`config.mk`:
```
export PLATFORM = asap7
export DESIGN_NAME = player_action_encoder
export DESIGN_NICKNAME = d
export VERILOG_FILES = /design/src/rtl/player_action_encoder.sv
export SDC_FILE = /design/constraint.sdc
export NUM_CORES = 1
export LEC_CHECK = 0
export ABC_CLOCK_PERIOD_IN_PS = 320
export BUFFER_PORTS_ARGS = -buffer_cell BUFx4_ASAP7_75t_R
export CAP_MARGIN = 20
export CORE_ASPECT_RATIO = 1.75
export CORE_MARGIN = 1
export CORE_UTILIZATION = 33
export CORNER = BC
export DETAILED_ROUTE_END_ITERATION = 7
export PLACE_DENSITY = 0.57
export SLEW_MARGIN = 10
export SYNTH_ARGS = -nofsm -noshare
export SYNTH_HDL_FRONTEND = slang
export SYNTH_SLANG_ARGS = --single-unit
```
`constraint.sdc`:
```
# times in ps, capacitances in fF
create_clock -name clk -period 320 [get_ports clk]
set_input_delay 48 -clock clk [delete_from_list [all_inputs] [get_ports clk]]
set_output_delay 48 -clock clk [all_outputs]
set_load 1 [all_outputs]
```
`src/rtl/player_action_encoder.sv`:
```
// Per-player button front end: synchronise, debounce and edge-capture five raw
// buttons, then issue exactly one prioritised one-hot action per game tick.
module player_action_encoder #(
  parameter int DEBOUNCE_CYCLES = 4,
  parameter int JUMP_COOLDOWN   = 2
) (
  input  logic       clk,
  input  logic       rst,
  input  logic       tick,
  input  logic       mirror,
  input  logic       btn_right,
  input  logic       btn_left,
  input  logic       btn_jump,
  input  logic       btn_kick,
  input  logic       btn_punch,
  output logic [5:0] action_out,
  output logic       action_valid,
  output logic       cooldown_active
);

  localparam int NBTN = 5;

  localparam int B_RIGHT = 0;
  localparam int B_LEFT  = 1;
  localparam int B_JUMP  = 2;
  localparam int B_KICK  = 3;
  localparam int B_PUNCH = 4;

  localparam logic [5:0] ACT_RIGHT = 6'b100000;
  localparam logic [5:0] ACT_LEFT  = 6'b010000;
  localparam logic [5:0] ACT_WAIT  = 6'b001000;
  localparam logic [5:0] ACT_JUMP  = 6'b000100;
  localparam logic [5:0] ACT_KICK  = 6'b000010;
  localparam logic [5:0] ACT_PUNCH = 6'b000001;

  // The counter has already seen DEBOUNCE_CYCLES-1 disagreeing clocks when it equals this.
  localparam logic [7:0] DEB_LAST = 8'(DEBOUNCE_CYCLES - 1);
  localparam logic [1:0] CD_LOAD  = 2'(JUMP_COOLDOWN);

  logic [NBTN-1:0]       raw_btn;

  logic [NBTN-1:0]       sync1_q, sync1_d;
  logic [NBTN-1:0]       sync2_q, sync2_d;
  logic [NBTN-1:0][7:0]  deb_cnt_q, deb_cnt_d;
  logic [NBTN-1:0]       deb_lvl_q, deb_lvl_d;
  logic [NBTN-1:0]       pend_q, pend_d;
  logic [1:0]            cd_q, cd_d;
  logic [5:0]            action_q, action_d;
  logic                  valid_q, valid_d;

  logic [NBTN-1:0]       rise;
  logic [NBTN-1:0]       cand;
  logic [5:0]            act_sel;
  logic [5:0]            act_mirrored;

  assign raw_btn = {btn_punch, btn_kick, btn_jump, btn_left, btn_right};

  // ---------------------------------------------------------------------------
  // Synchroniser and debounce
  // ---------------------------------------------------------------------------
  // NOTE: every signal assigned in an always_comb gets a default first, so no
  // path leaves it unassigned and no latch is inferred.
  always_comb begin
    sync1_d   = raw_btn;
    sync2_d   = sync1_q;
    deb_cnt_d = deb_cnt_q;
    deb_lvl_d = deb_lvl_q;
    for (int i = 0; i < NBTN; i++) begin
      if (sync2_q[i] == deb_lvl_q[i]) begin
        deb_cnt_d[i] = '0;
      end else if (deb_cnt_q[i] == DEB_LAST) begin
        deb_lvl_d[i] = sync2_q[i];
        deb_cnt_d[i] = '0;
      end else begin
        deb_cnt_d[i] = deb_cnt_q[i] + 8'd1;
      end
    end
  end

  // A debounced press is visible the same clock it happens, so a press landing
  // on the tick clock is consumed immediately rather than carried forward.
  assign rise = deb_lvl_d & ~deb_lvl_q;

  // ---------------------------------------------------------------------------
  // Candidate selection
  // ---------------------------------------------------------------------------
  always_comb begin
    cand         = pend_q | rise;
    cand[B_RIGHT] = cand[B_RIGHT] | deb_lvl_q[B_RIGHT];
    cand[B_LEFT]  = cand[B_LEFT]  | deb_lvl_q[B_LEFT];
    if (cand[B_RIGHT] && cand[B_LEFT]) begin
      cand[B_RIGHT] = 1'b0;
      cand[B_LEFT]  = 1'b0;
    end
    if (cd_q != 2'd0) begin
      cand[B_JUMP] = 1'b0;
    end
  end

  always_comb begin
    act_sel = ACT_WAIT;
    if (cand[B_PUNCH]) begin
      act_sel = ACT_PUNCH;
    end else if (cand[B_KICK]) begin
      act_sel = ACT_KICK;
    end else if (cand[B_JUMP]) begin
      act_sel = ACT_JUMP;
    end else if (cand[B_RIGHT]) begin
      act_sel = ACT_RIGHT;
    end else if (cand[B_LEFT]) begin
      act_sel = ACT_LEFT;
    end
  end

  // Mirroring only relabels direction after priority has been resolved.
  always_comb begin
    act_mirrored = act_sel;
    if (mirror) begin
      case (act_sel)
        ACT_RIGHT: act_mirrored = ACT_LEFT;
        ACT_LEFT:  act_mirrored = ACT_RIGHT;
        default:   act_mirrored = act_sel;
      endcase
    end
  end

  // ---------------------------------------------------------------------------
  // Tick-time updates: output, pending latches, cooldown
  // ---------------------------------------------------------------------------
  always_comb begin
    action_d = action_q;
    valid_d  = tick;
    pend_d   = pend_q | rise;
    cd_d     = cd_q;
    if (tick) begin
      action_d = act_mirrored;
      pend_d   = '0;
      if (act_sel == ACT_JUMP) begin
        cd_d = CD_LOAD;
      end else if (cd_q != 2'd0) begin
        cd_d = cd_q - 2'd1;
      end
    end
  end

  // ---------------------------------------------------------------------------
  // State registers
  // ---------------------------------------------------------------------------
  // NOTE: sequential state uses non-blocking assignments so every flop samples
  // the pre-edge values regardless of statement order.
  // NOTE: the per-button counter array is ordinary flop storage, so it is
  // cleared by reset along with everything else.
  always_ff @(posedge clk or posedge rst) begin
    if (rst) begin
      sync1_q   <= '0;
      sync2_q   <= '0;
      deb_cnt_q <= '0;
      deb_lvl_q <= '0;
      pend_q    <= '0;
      cd_q      <= '0;
      action_q  <= ACT_WAIT;
      valid_q   <= 1'b0;
    end else begin
      sync1_q   <= sync1_d;
      sync2_q   <= sync2_d;
      deb_cnt_q <= deb_cnt_d;
      deb_lvl_q <= deb_lvl_d;
      pend_q    <= pend_d;
      cd_q      <= cd_d;
      action_q  <= action_d;
      valid_q   <= valid_d;
    end
  end

  assign action_out      = action_q;
  assign action_valid    = valid_q;
  assign cooldown_active = (cd_q != 2'd0);

endmodule

```
## After elaboration in Yosys (flattened, before gate mapping)

Cells that the tools add are included.

| word-level totals | value |
|---|---|
| register bits | 69 |
| input bits | 9 |
| output and inout bits | 8 |
| word-level logic and storage cells | 72 |

| operators by class | value |
|---|---|
| add/sub/neg operators | 6 |
| eq/ne operators | 13 |
| mux-type cells | 32 |
| bitwise operators | 5 |
| reduce and logical (&&, ||, !) cells | 4 |

Operators by type and width:

| kind | number |
|---|---|
| $mux 8 | 10 |
| $add 8x1->8 const B | 5 |
| $eq 8x2->1 const B | 5 |
| $mux 6 | 5 |
| $pmux 6 s2 | 1 |
| $mux 1 | 11 |
| $mux 5 | 2 |
| $eq 6x3->1 const B | 1 |
| $eq 6x5->1 const B | 1 |
| $eq 6x6->1 const B | 1 |
| $mux 2 | 3 |
| $and 5x5->5 | 1 |
| $eq 1x1->1 | 5 |
| $not 5->5 | 1 |
| $or 5x5->5 | 1 |
| $reduce_bool 2->1 | 2 |
| $or 1x1->1 | 2 |
| $reduce_and 2->1 | 1 |
| $sub 2x1->2 const B | 1 |
| $logic_and 1x1->1 | 1 |

## Logic depth before layout (Yosys ltp)

Gate-level depths: netlist of the first run.

| logic depth | value |
|---|---|
| depth after elaboration | 16 |
| mapped depth | 5 |
| depth with buffers taken out | 5 |

## Least setup slack after synthesis of the first run

Ideal clock, no wire load.

| timing | value |
|---|---|
| path kind | flip-flop to flip-flop |
| start | register deb_cnt_q[24] (netlist name) |
| end | register deb_cnt_q[31] (netlist name) |
| library setup time | 14.6 ps |
| arrival time | 175.4 ps |
| required time | 305.4 ps |
| slack | 129.9 ps |
| stages on the path, launching flop included | 6 |
| buffers on the path | 0 |
| clock period less this slack | 190.1 ps |
| path through | DFFASRHQNx1 > OR4x1 > OR2x2 > OR3x1 > XOR2x2 > AND2x2 |

RTL lines:

| element | line | RTL |
|---|---|---|
| start, declared | 44 | `logic [NBTN-1:0][7:0] deb_cnt_q, deb_cnt_d;` |
| start signal, assigned | 166 | `deb_cnt_q <= deb_cnt_d;` |

==> results.py, run 1 <==
metrics = {
    "outcome": {
        "status": "completed",
    },
    "power_and_ir_drop": {
        "power_mw": 0.946,
        "p_leak_nw": 24.5,
        "vdd_ir_drop_max_mv": 3.86,
        "powerDensity_mw_per_mm2": 17100,
    },
    "setup_path": {
        "cp_data_arrival_time_ps": 232,
        "crit_chain": "OR4x1, OR2x2, OR3x1, XOR2x2, AND2x2",
        "path_depth": 5,
        "r2r.worst_path.cells": 5,
        "slowest_delay_ps": 59,
        "path_class": "flip-flop to flip-flop",
        "crit_buf_inv": 0,
        "worstPathRequired_ps": 354,
        "end_kind": "flip-flop",
        "crit_fanout": 6,
        "critPathSlowestCell": "DFFASRHQNx1",
        "cp-start-kind": "flip-flop",
        "critPathTopFamily": "simple AND/OR/NAND/NOR gates",
    },
    "route": {
        "detail-route-antenna-nets": 0,
        "routed-wl-m4_um": 31,
        "top_layer": "M5",
        "m2_length_um": 248,
        "dr.pass1.iters": 4,
        "drtIter0Drc": 106,
        "wirelength_um": 669,
        "wl_m3_um": 364,
        "route.vias.total": 2670,
        "wl_per_cell_um": 1.36,
        "drc_errors": 0,
        "viasPerCell": 5.42,
    },
    "clocking": {
        "clock_path_buffers": 2,
        "insertion_delay_ps": 47,
        "cts_root_buf": "BUFx4",
        "postCtsSetupBuffers": 0,
        "cts_resized": 0,
        "cts_buffers": 9,
        "htreeDepth": 3,
        "cts_tree": "built",
        "cts_hold_buf": 0,
        "clkTransAtPathRegs_ps": 16,
        "clkSinkCount": 69,
    },
    "placement": {
        "portBuffers": 16,
        "dp_hpwl_um": 481,
        "numPlacedInstances": 477,
        "dpl_cell_area_um2": 53.5,
        "gp_congestion": 0.501,
        "pre_cts_ws_ps": 123,
    },
    "flow_run": {
        "max_cap_violations": 0,
    },
    "floorplanning": {
        "rows": 57,
        "die-width_um": 10.9,
        "io_pins": 17,
        "dieArea_um2": 191,
        "start_util": 0.336,
        "core_area_um2": 135,
        "die_y_um": 17.5,
    },
    "cells_and_area": {
        "design_area_um2": 55.4,
        "fin_cells": 493,
        "fillers": 668,
        "fin_nets": 383,
        "antenna_cells": 0,
        "drive_above_1_share": 0.256,
        "area_growth_pct": 21.7,
    },
    "hold_path": {
        "hp-class": "input pin to flip-flop",
        "worstHoldPathCells": 1,
    },
    "yosys": {
        "synthArstFlopShare": 1.00,
        "yosysWarnings": 1,
        "yosys.area.top_type_share": 0.575,
        "ys_types": 27,
        "ys_ff_latch": 69,
        "ys_seq_area_frac": 0.575,
        "synth_area_leaders": "DFFASRHQNx1, NAND2x1, XOR2x2",
        "post_synth_inst_count": 279,
        "synth_area_leader_cell": "DFFASRHQNx1",
        "synth_area_per_cell_um2": 0.163,
        "syn_area_um2": 45.5,
        "synthFlopType": "DFFASRHQNx1",
    },
    "sta": {
        "rsz0062_at_grt": "false",
        "max_freq_ghz": 5.05,
        "finClkSkew_ps": 3.35,
        "tightest_slew_ps": 146,
        "final_max_slew_viol_count": 0,
        "slew_headroom": 0.542,
        "fin_tns_setup_ps": 0,
        "fin_crit_sh": 0.619,
        "fin_crit_ps": 198,
        "finalSetupViolCount": 0,
        "hold_violations": 0,
        "setup_ws_ps": 122,
    },
    "global_route": {
        "grt_pass1_wl_um": 1170,
        "grt_pass1_vias": 2682,
        "grt_max_degree": 43,
        "grt_overflow_total": 0,
        "grt_use_total": 0.0471,
    },
}
==> area by class of cell <==
class,count,area [um^2],share of cell area
Inverter,34,1.50,0.0271
Clock buffer,14,1.71,0.0308
Timing Repair Buffer,17,1.78,0.0321
Sequential cell,69,26.2,0.472
Clock inverter,2,0.160,0.00290
Tie cell,69,3.02,0.0545
Multi-Input combinational cell,174,17.7,0.320
Tap cell,114,3.32,0.0600
==> final timing paths <==
| path | from | end | slack [ps] |
|---|---|---|---|
| max in group asynchronous | rst | deb_cnt_q[5] | 209 |
| worst min register to register | sync1_q[3] | sync2_q[3] | 29 |
| worst max register to register | deb_cnt_q[32] | deb_cnt_q[39] | 122 |
| worst max-delay path | deb_cnt_q[32] | deb_cnt_q[39] | 122 |
| min in group asynchronous | rst | deb_cnt_q[30] | 29 |
| worst min-delay path | btn_right | sync1_q[0] | 4 |
==> cell usage in the layout, fill, tap and decap left out, drive strengths merged, types with 6 or more instances in the layout <==
cell        n
OR4         7
OA21        8
OR3        13
DFFASRHQN  69
AND3       28
TIEHI      69
OAI21       6
XOR2       16
OR2         9
BUF        31
AND4        9
NAND2      31
NOR2        8
AND2       21
INV        36
==> report_power, final <==
group          total (mW)  internal (mW)  switching (mW)
Clock               0.249          0.134           0.115
Combinational       0.304          0.175           0.129
Sequential          0.392          0.315          0.0768
==> logic make-up (layout without fill, tap and decap cells) <==
family,Yosys count,in the layout,synth area share
flip-flops,69,69,0.575
other,1,69,0.000961
XOR/XNOR,17,17,0.0599
AND/OR/NAND/NOR,130,130,0.263
AO/OA/AOI/OAI,27,27,0.0666
buffers and inverters,35,67,0.0343
==> through the flow <==
stage	utilization	hold WS, ps
floorplan	-	30.8
global placement	0.395	31.1
detailed placement	0.395	31.2
CTS	0.409	2.85
global route	0.409	1.08
finish	0.409	4.38
==> Yosys cell counts (3+ instances only) <==
cell / n
DFFASRHQNx1: 69
INVx1: 34
NAND2x1: 31
AND3x1: 28
AND2x2: 21
XOR2x2: 16
OR3x1: 12
OR2x2: 9
AND4x1: 8
NOR2x1: 8
OA21x2: 8
OAI21x1: 6
OR4x1: 6
AO21x1: 5
OAI22x1: 3
==> sequential cells by signal (all words and copies together) (netlist names) <==
register and flops:
deb_lvl_q 5, action_valid 1, deb_cnt_q 40, sync1_q 5, pend_q 5, sync2_q 5, cd_q 2, action_out 6
==> layer usage <==
layer / track usage / vias up
M2: 0.0895 / 1546
M4: 0.0149 / 19
M6: 0 / 0
M5: 0.0229 / 0
M7: 0 / -
M1: - / 1047
M3: 0.103 / 58
Note: power is estimated with default switching activity, not from simulation.
==> run 2: changes to the inputs <==
ABC_CLOCK_PERIOD_IN_PS = 190   (was 320)
clock period = 190 ps   (was 320 ps; I/O delays follow)
==> results.py, run 2 (same netlist as run 1, synthesis figures left out) <==
metrics = {
    "outcome": {
        "status": "completed",
    },
    "setup_path": {
        "worstPathRequired_ps": 222,
        "reg2reg_to": "action_out[5]",
        "crit_fanout": 4,
        "end_kind": "flip-flop",
        "r2r.worst_path.cells": 5,
        "reg2reg_slack_ps": 3,
        "reg2reg_from": "deb_cnt_q[11]",
        "cp-start-kind": "flip-flop",
        "cp_data_arrival_time_ps": 219,
        "path_class": "flip-flop to flip-flop",
    },
    "floorplanning": {
        "start_util": 0.336,
        "dieArea_um2": 191,
        "die_y_um": 17.5,
        "die-width_um": 10.9,
        "core_area_um2": 135,
        "rows": 57,
        "io_pins": 17,
    },
    "cells_and_area": {
        "drive_above_1_share": 0.336,
        "multi_input_area_um2": 17.7,
        "area_growth_pct": 30.2,
        "antenna_cells": 0,
        "final_cell_mix": "DFFASRHQNx1, TIEHIx1, BUFx3, INVx1, NAND2x1",
        "largest_reg_flops": 40,
        "final-seq-area_um2": 26.2,
        "design_area_um2": 59.3,
        "top_register": "deb_cnt_q",
        "fin_nets": 429,
        "fillers": 678,
    },
    "placement": {
        "dpl_cell_area_um2": 56.1,
        "portBuffers": 16,
        "gp_congestion": 0.528,
        "dp_hpwl_um": 530,
    },
    "sta": {
        "max_freq_ghz": 5.34,
        "slew_headroom": 0.768,
        "fin_tns_setup_ps": 0,
        "finClkSkew_ps": 3.27,
        "fin_crit_ps": 187,
        "hold_violations": 0,
        "rsz0062_at_grt": "false",
        "fin_crit_sh": 0.985,
        "final_max_slew_viol_count": 0,
        "finalSetupViolCount": 0,
        "tightest_slew_ps": 74.2,
    },
    "route": {
        "detail-route-antenna-nets": 0,
        "wl_per_cell_um": 1.33,
        "wirelength_um": 716,
        "route.vias.total": 2841,
        "viasPerCell": 5.27,
        "drc_errors": 0,
        "drtIter0Drc": 61,
        "wl_m3_um": 406,
        "m2_length_um": 258,
        "dr.pass1.iters": 3,
        "routed-wl-m4_um": 28,
    },
    "global_route": {
        "grt_pass1_vias": 2823,
        "grt_pass1_wl_um": 1240,
        "grt_overflow_total": 0,
        "grt_use_total": 0.0502,
        "grt_max_degree": 23,
    },
    "clocking": {
        "insertion_delay_ps": 47,
        "cts_tree": "built",
        "cts_buffers": 9,
        "htreeDepth": 3,
        "cts_root_buf": "BUFx4",
        "clkTransAtPathRegs_ps": 17,
        "cts_resized": 0,
        "clock_path_buffers": 2,
        "clkSinkCount": 69,
    },
    "power_and_ir_drop": {
        "clockPowerShare": 0.254,
        "power.internal_mw": 1.10,
        "p_leak_nw": 29.4,
        "vdd_ir_drop_max_mv": 6.05,
        "pwr-share-seq": 0.374,
        "powerDensity_mw_per_mm2": 28300,
        "switching_share": 0.343,
        "p_comb_frac": 0.372,
        "switching_power_mw": 0.574,
    },
    "flow_run": {
        "max_cap_violations": 0,
    },
    "hold_path": {
        "hold_start": "tick",
        "hp-class": "input pin to flip-flop",
        "holdPathEnd": "action_valid",
        "worstHoldPathCells": 2,
    },
}
run 2: cell types whose count changed in the layout (fill, tap and decap cells not counted):
cell	before	now
INVx4	1	3
BUFx2	2	12
BUFx3	0	34
run 2: timing repair:
action	CTS	global route
endpoints found under the hold margin	13	0
setup endpoints to repair	2	1
hold buffers	12	0
pin swaps	0	3
setup buffers	2	2
run 2: stage by stage:
stage	util	hold WS (ps)	instances	setup slack, ps	power [mW]
after global placement	0.414	31.1	507	1.72	1.24
after CTS	0.436	2.92	537	0.267	1.69
final	0.438	3.57	539	2.76	1.68
after detailed placement	0.414	31.3	507	0.180	1.25
after floorplan	-	18.5	347	0.390	1.09
after global routing	0.438	2.11	539	0.203	1.74
run 2: worst max-delay path by stage:
| stage | slack, ps | end | start |
|---|---|---|---|
| detailed placement | 0.2 | deb_cnt_q[7] | deb_cnt_q[0] |
| CTS | 0.3 | deb_cnt_q[23] | deb_cnt_q[17] |
| finish | 3 | action_out[5] | deb_cnt_q[11] |
| global route | 0.2 | action_out[5] | deb_cnt_q[11] |
| floorplan | 0.4 | deb_cnt_q[15] | deb_cnt_q[8] |
| global placement | 2 | deb_cnt_q[7] | deb_cnt_q[0] |
run 2: critical path, cell delays in order (launching register included):
cell,delay (ps)
DFFASRHQNx1,48
AND4x1,30
AND5x2,35
NOR2x1,15
OA33x2,32
OAI22x1,11
run 2: cell type report:
type | instances | share of cell area
sequential | 69 | 0.441
multi-input combinational | 174 | 0.299
timing repair buffer | 63 | 0.0950
tap | 114 | 0.0561
tie | 69 | 0.0509
clock buffer | 12 | 0.0263
inverter | 34 | 0.0253
clock inverter | 4 | 0.00566
run 2: per-layer routing:
layer	global-route usage	part of all wire	vias up
M1	-	-	1139
M3	0.113	0.57	75
M4	0.0135	0.039	20
M7	0	0	-
M2	0.0946	0.36	1607
M5	0.0225	0.032	0
M6	0	0	0
run 2: power groups by stage:
stage	Sequential [mW]	Clock [mW]	Combinational (mW)
global route	0.634	0.449	0.653
floorplan	0.657	0	0.436
CTS	0.628	0.433	0.625
detailed placement	0.644	0	0.602
global placement	0.642	0	0.596
finish	0.627	0.426	0.623
==> run 3: changes to the inputs <==
ABC_CLOCK_PERIOD_IN_PS = 231   (was 190)
clock period = 231 ps   (was 190 ps; I/O delays follow)
==> results.py, run 3 (same netlist as run 1, synthesis figures left out) <==
metrics = {
    "route": {
        "route.vias.total": 2738,
        "wirelength_um": 672,
        "viasPerCell": 5.47,
        "detail-route-antenna-nets": 0,
        "dr.pass1.iters": 3,
        "drtIter0Drc": 62,
        "drc_errors": 0,
        "wl_per_cell_um": 1.34,
    },
    "global_route": {
        "grt_pass1_wl_um": 1190,
        "grt_overflow_total": 0,
        "grt_max_degree": 26,
        "grt_pass1_vias": 2745,
        "grt_use_total": 0.0475,
    },
    "power_and_ir_drop": {
        "vdd_ir_drop_max_mv": 5.35,
        "p_leak_nw": 25.0,
        "powerDensity_mw_per_mm2": 23400,
    },
    "sta": {
        "hold_violations": 0,
        "max_freq_ghz": 4.97,
        "final_max_slew_viol_count": 0,
        "tightest_slew_ps": 68.8,
        "fin_hold_ws_ps": 3.19,
        "fin_crit_sh": 0.872,
        "finClkSkew_ps": 2.91,
        "finalSetupViolCount": 0,
        "fin_crit_ps": 201,
        "slew_headroom": 0.785,
        "fin_tns_setup_ps": 0,
        "rsz0062_at_grt": "false",
    },
    "clocking": {
        "cts_buffers": 9,
        "clock_path_buffers": 2,
        "insertion_delay_ps": 46,
        "htreeDepth": 3,
        "cts_tree": "built",
        "cts_root_buf": "BUFx4",
        "clkTransAtPathRegs_ps": 17,
        "clkSinkCount": 69,
        "postCtsSetupBuffers": 0,
    },
    "placement": {
        "dp_hpwl_um": 501,
        "gp_congestion": 0.521,
        "portBuffers": 16,
        "dpl_cell_area_um2": 53.7,
    },
    "setup_path": {
        "worstPathRequired_ps": 264,
        "crit_buf_inv": 0,
        "slowest_delay_ps": 59,
        "cp_data_arrival_time_ps": 234,
        "path_class": "flip-flop to flip-flop",
        "cp-start-kind": "flip-flop",
        "critPathTopFamily": "simple AND/OR/NAND/NOR gates",
        "crit_chain": "OR4x1, OR2x2, OR3x1, XOR2x2, AND2x2",
        "critPathSlowestCell": "DFFASRHQNx1",
        "crit_fanout": 6,
        "end_kind": "flip-flop",
    },
    "cells_and_area": {
        "final_cell_mix": "DFFASRHQNx1, TIEHIx1, INVx1, NAND2x1, AND3x1",
        "largest_reg_flops": 40,
        "drive_above_1_share": 0.271,
        "design_area_um2": 56.0,
        "antenna_cells": 0,
        "area_growth_pct": 23.1,
        "fin_nets": 392,
        "top_register": "deb_cnt_q",
        "fillers": 706,
        "finalCoreUtilization": 0.414,
    },
    "floorplanning": {
        "die_y_um": 17.5,
        "rows": 57,
        "core_area_um2": 135,
        "dieArea_um2": 191,
        "io_pins": 17,
        "start_util": 0.336,
        "die-width_um": 10.9,
    },
    "outcome": {
        "status": "completed",
    },
    "flow_run": {
        "max_cap_violations": 0,
    },
    "hold_path": {
        "hp-class": "input pin to async pin",
    },
}
run 3: cell types whose count changed in the layout (fill, tap and decap cells not counted):
cell	before	now
BUFx6f	1	0
INVx3	1	0
BUFx12	2	0
BUFx3	34	4
BUFx2	12	7
BUFx8	1	5
INVx4	3	0
run 3: final cells by class:
type | instances | area [um^2] | area share
clock buffer | 15 | 1.87 | 0.0333
inverter | 34 | 1.50 | 0.0268
multi-input combinational | 174 | 17.7 | 0.317
sequential | 69 | 26.2 | 0.467
tap | 114 | 3.32 | 0.0593
tie | 69 | 3.02 | 0.0539
timing repair buffer | 26 | 2.42 | 0.0432
run 3: final timing paths:
path,startpoint,endpoint,slack [ps],depth (start not counted)
setup / recovery,deb_cnt_q[24],deb_cnt_q[31],30,5
hold / removal,rst,deb_lvl_q[3],3,2
setup reg to reg,deb_cnt_q[24],deb_cnt_q[31],30,5
hold reg to reg,sync1_q[3],sync2_q[3],28,1
max in group asynchronous,rst,deb_cnt_q[0],163,3
min in group clk,btn_right,sync1_q[0],4,2
run 3: timing repair:
| item | 4_1_cts | 5_1_grt |
|---|---|---|
| endpoints found under the hold margin | 6 | 0 |
| resized for setup | 0 | 0 |
| hold buffers | 6 | 0 |
run 3: power by group:
part           switching, mW  internal (mW)  total, mW
logic                  0.184          0.246      0.430
clock network          0.149          0.195      0.344
registers              0.103          0.437      0.540
total                  0.436          0.878       1.31
run 3: per-layer routing:
metal	track usage	wire length (um)
M2	0.0926	247
M3	0.104	369
M4	0.0114	30
M5	0.0244	24
M6	0	0
M7	0	0
run 3: metrics by stage:
stage / setup WS (ps) / power, mW / instances
2_1_floorplan: 14.4 / 0.900 / 347
3_3_place_gp: 35.7 / 0.974 / 480
3_5_place_dp: 34.3 / 0.979 / 480
4_1_cts: 30.7 / 1.32 / 501
5_1_grt: 25.3 / 1.36 / 501
6_report: 29.7 / 1.31 / 501
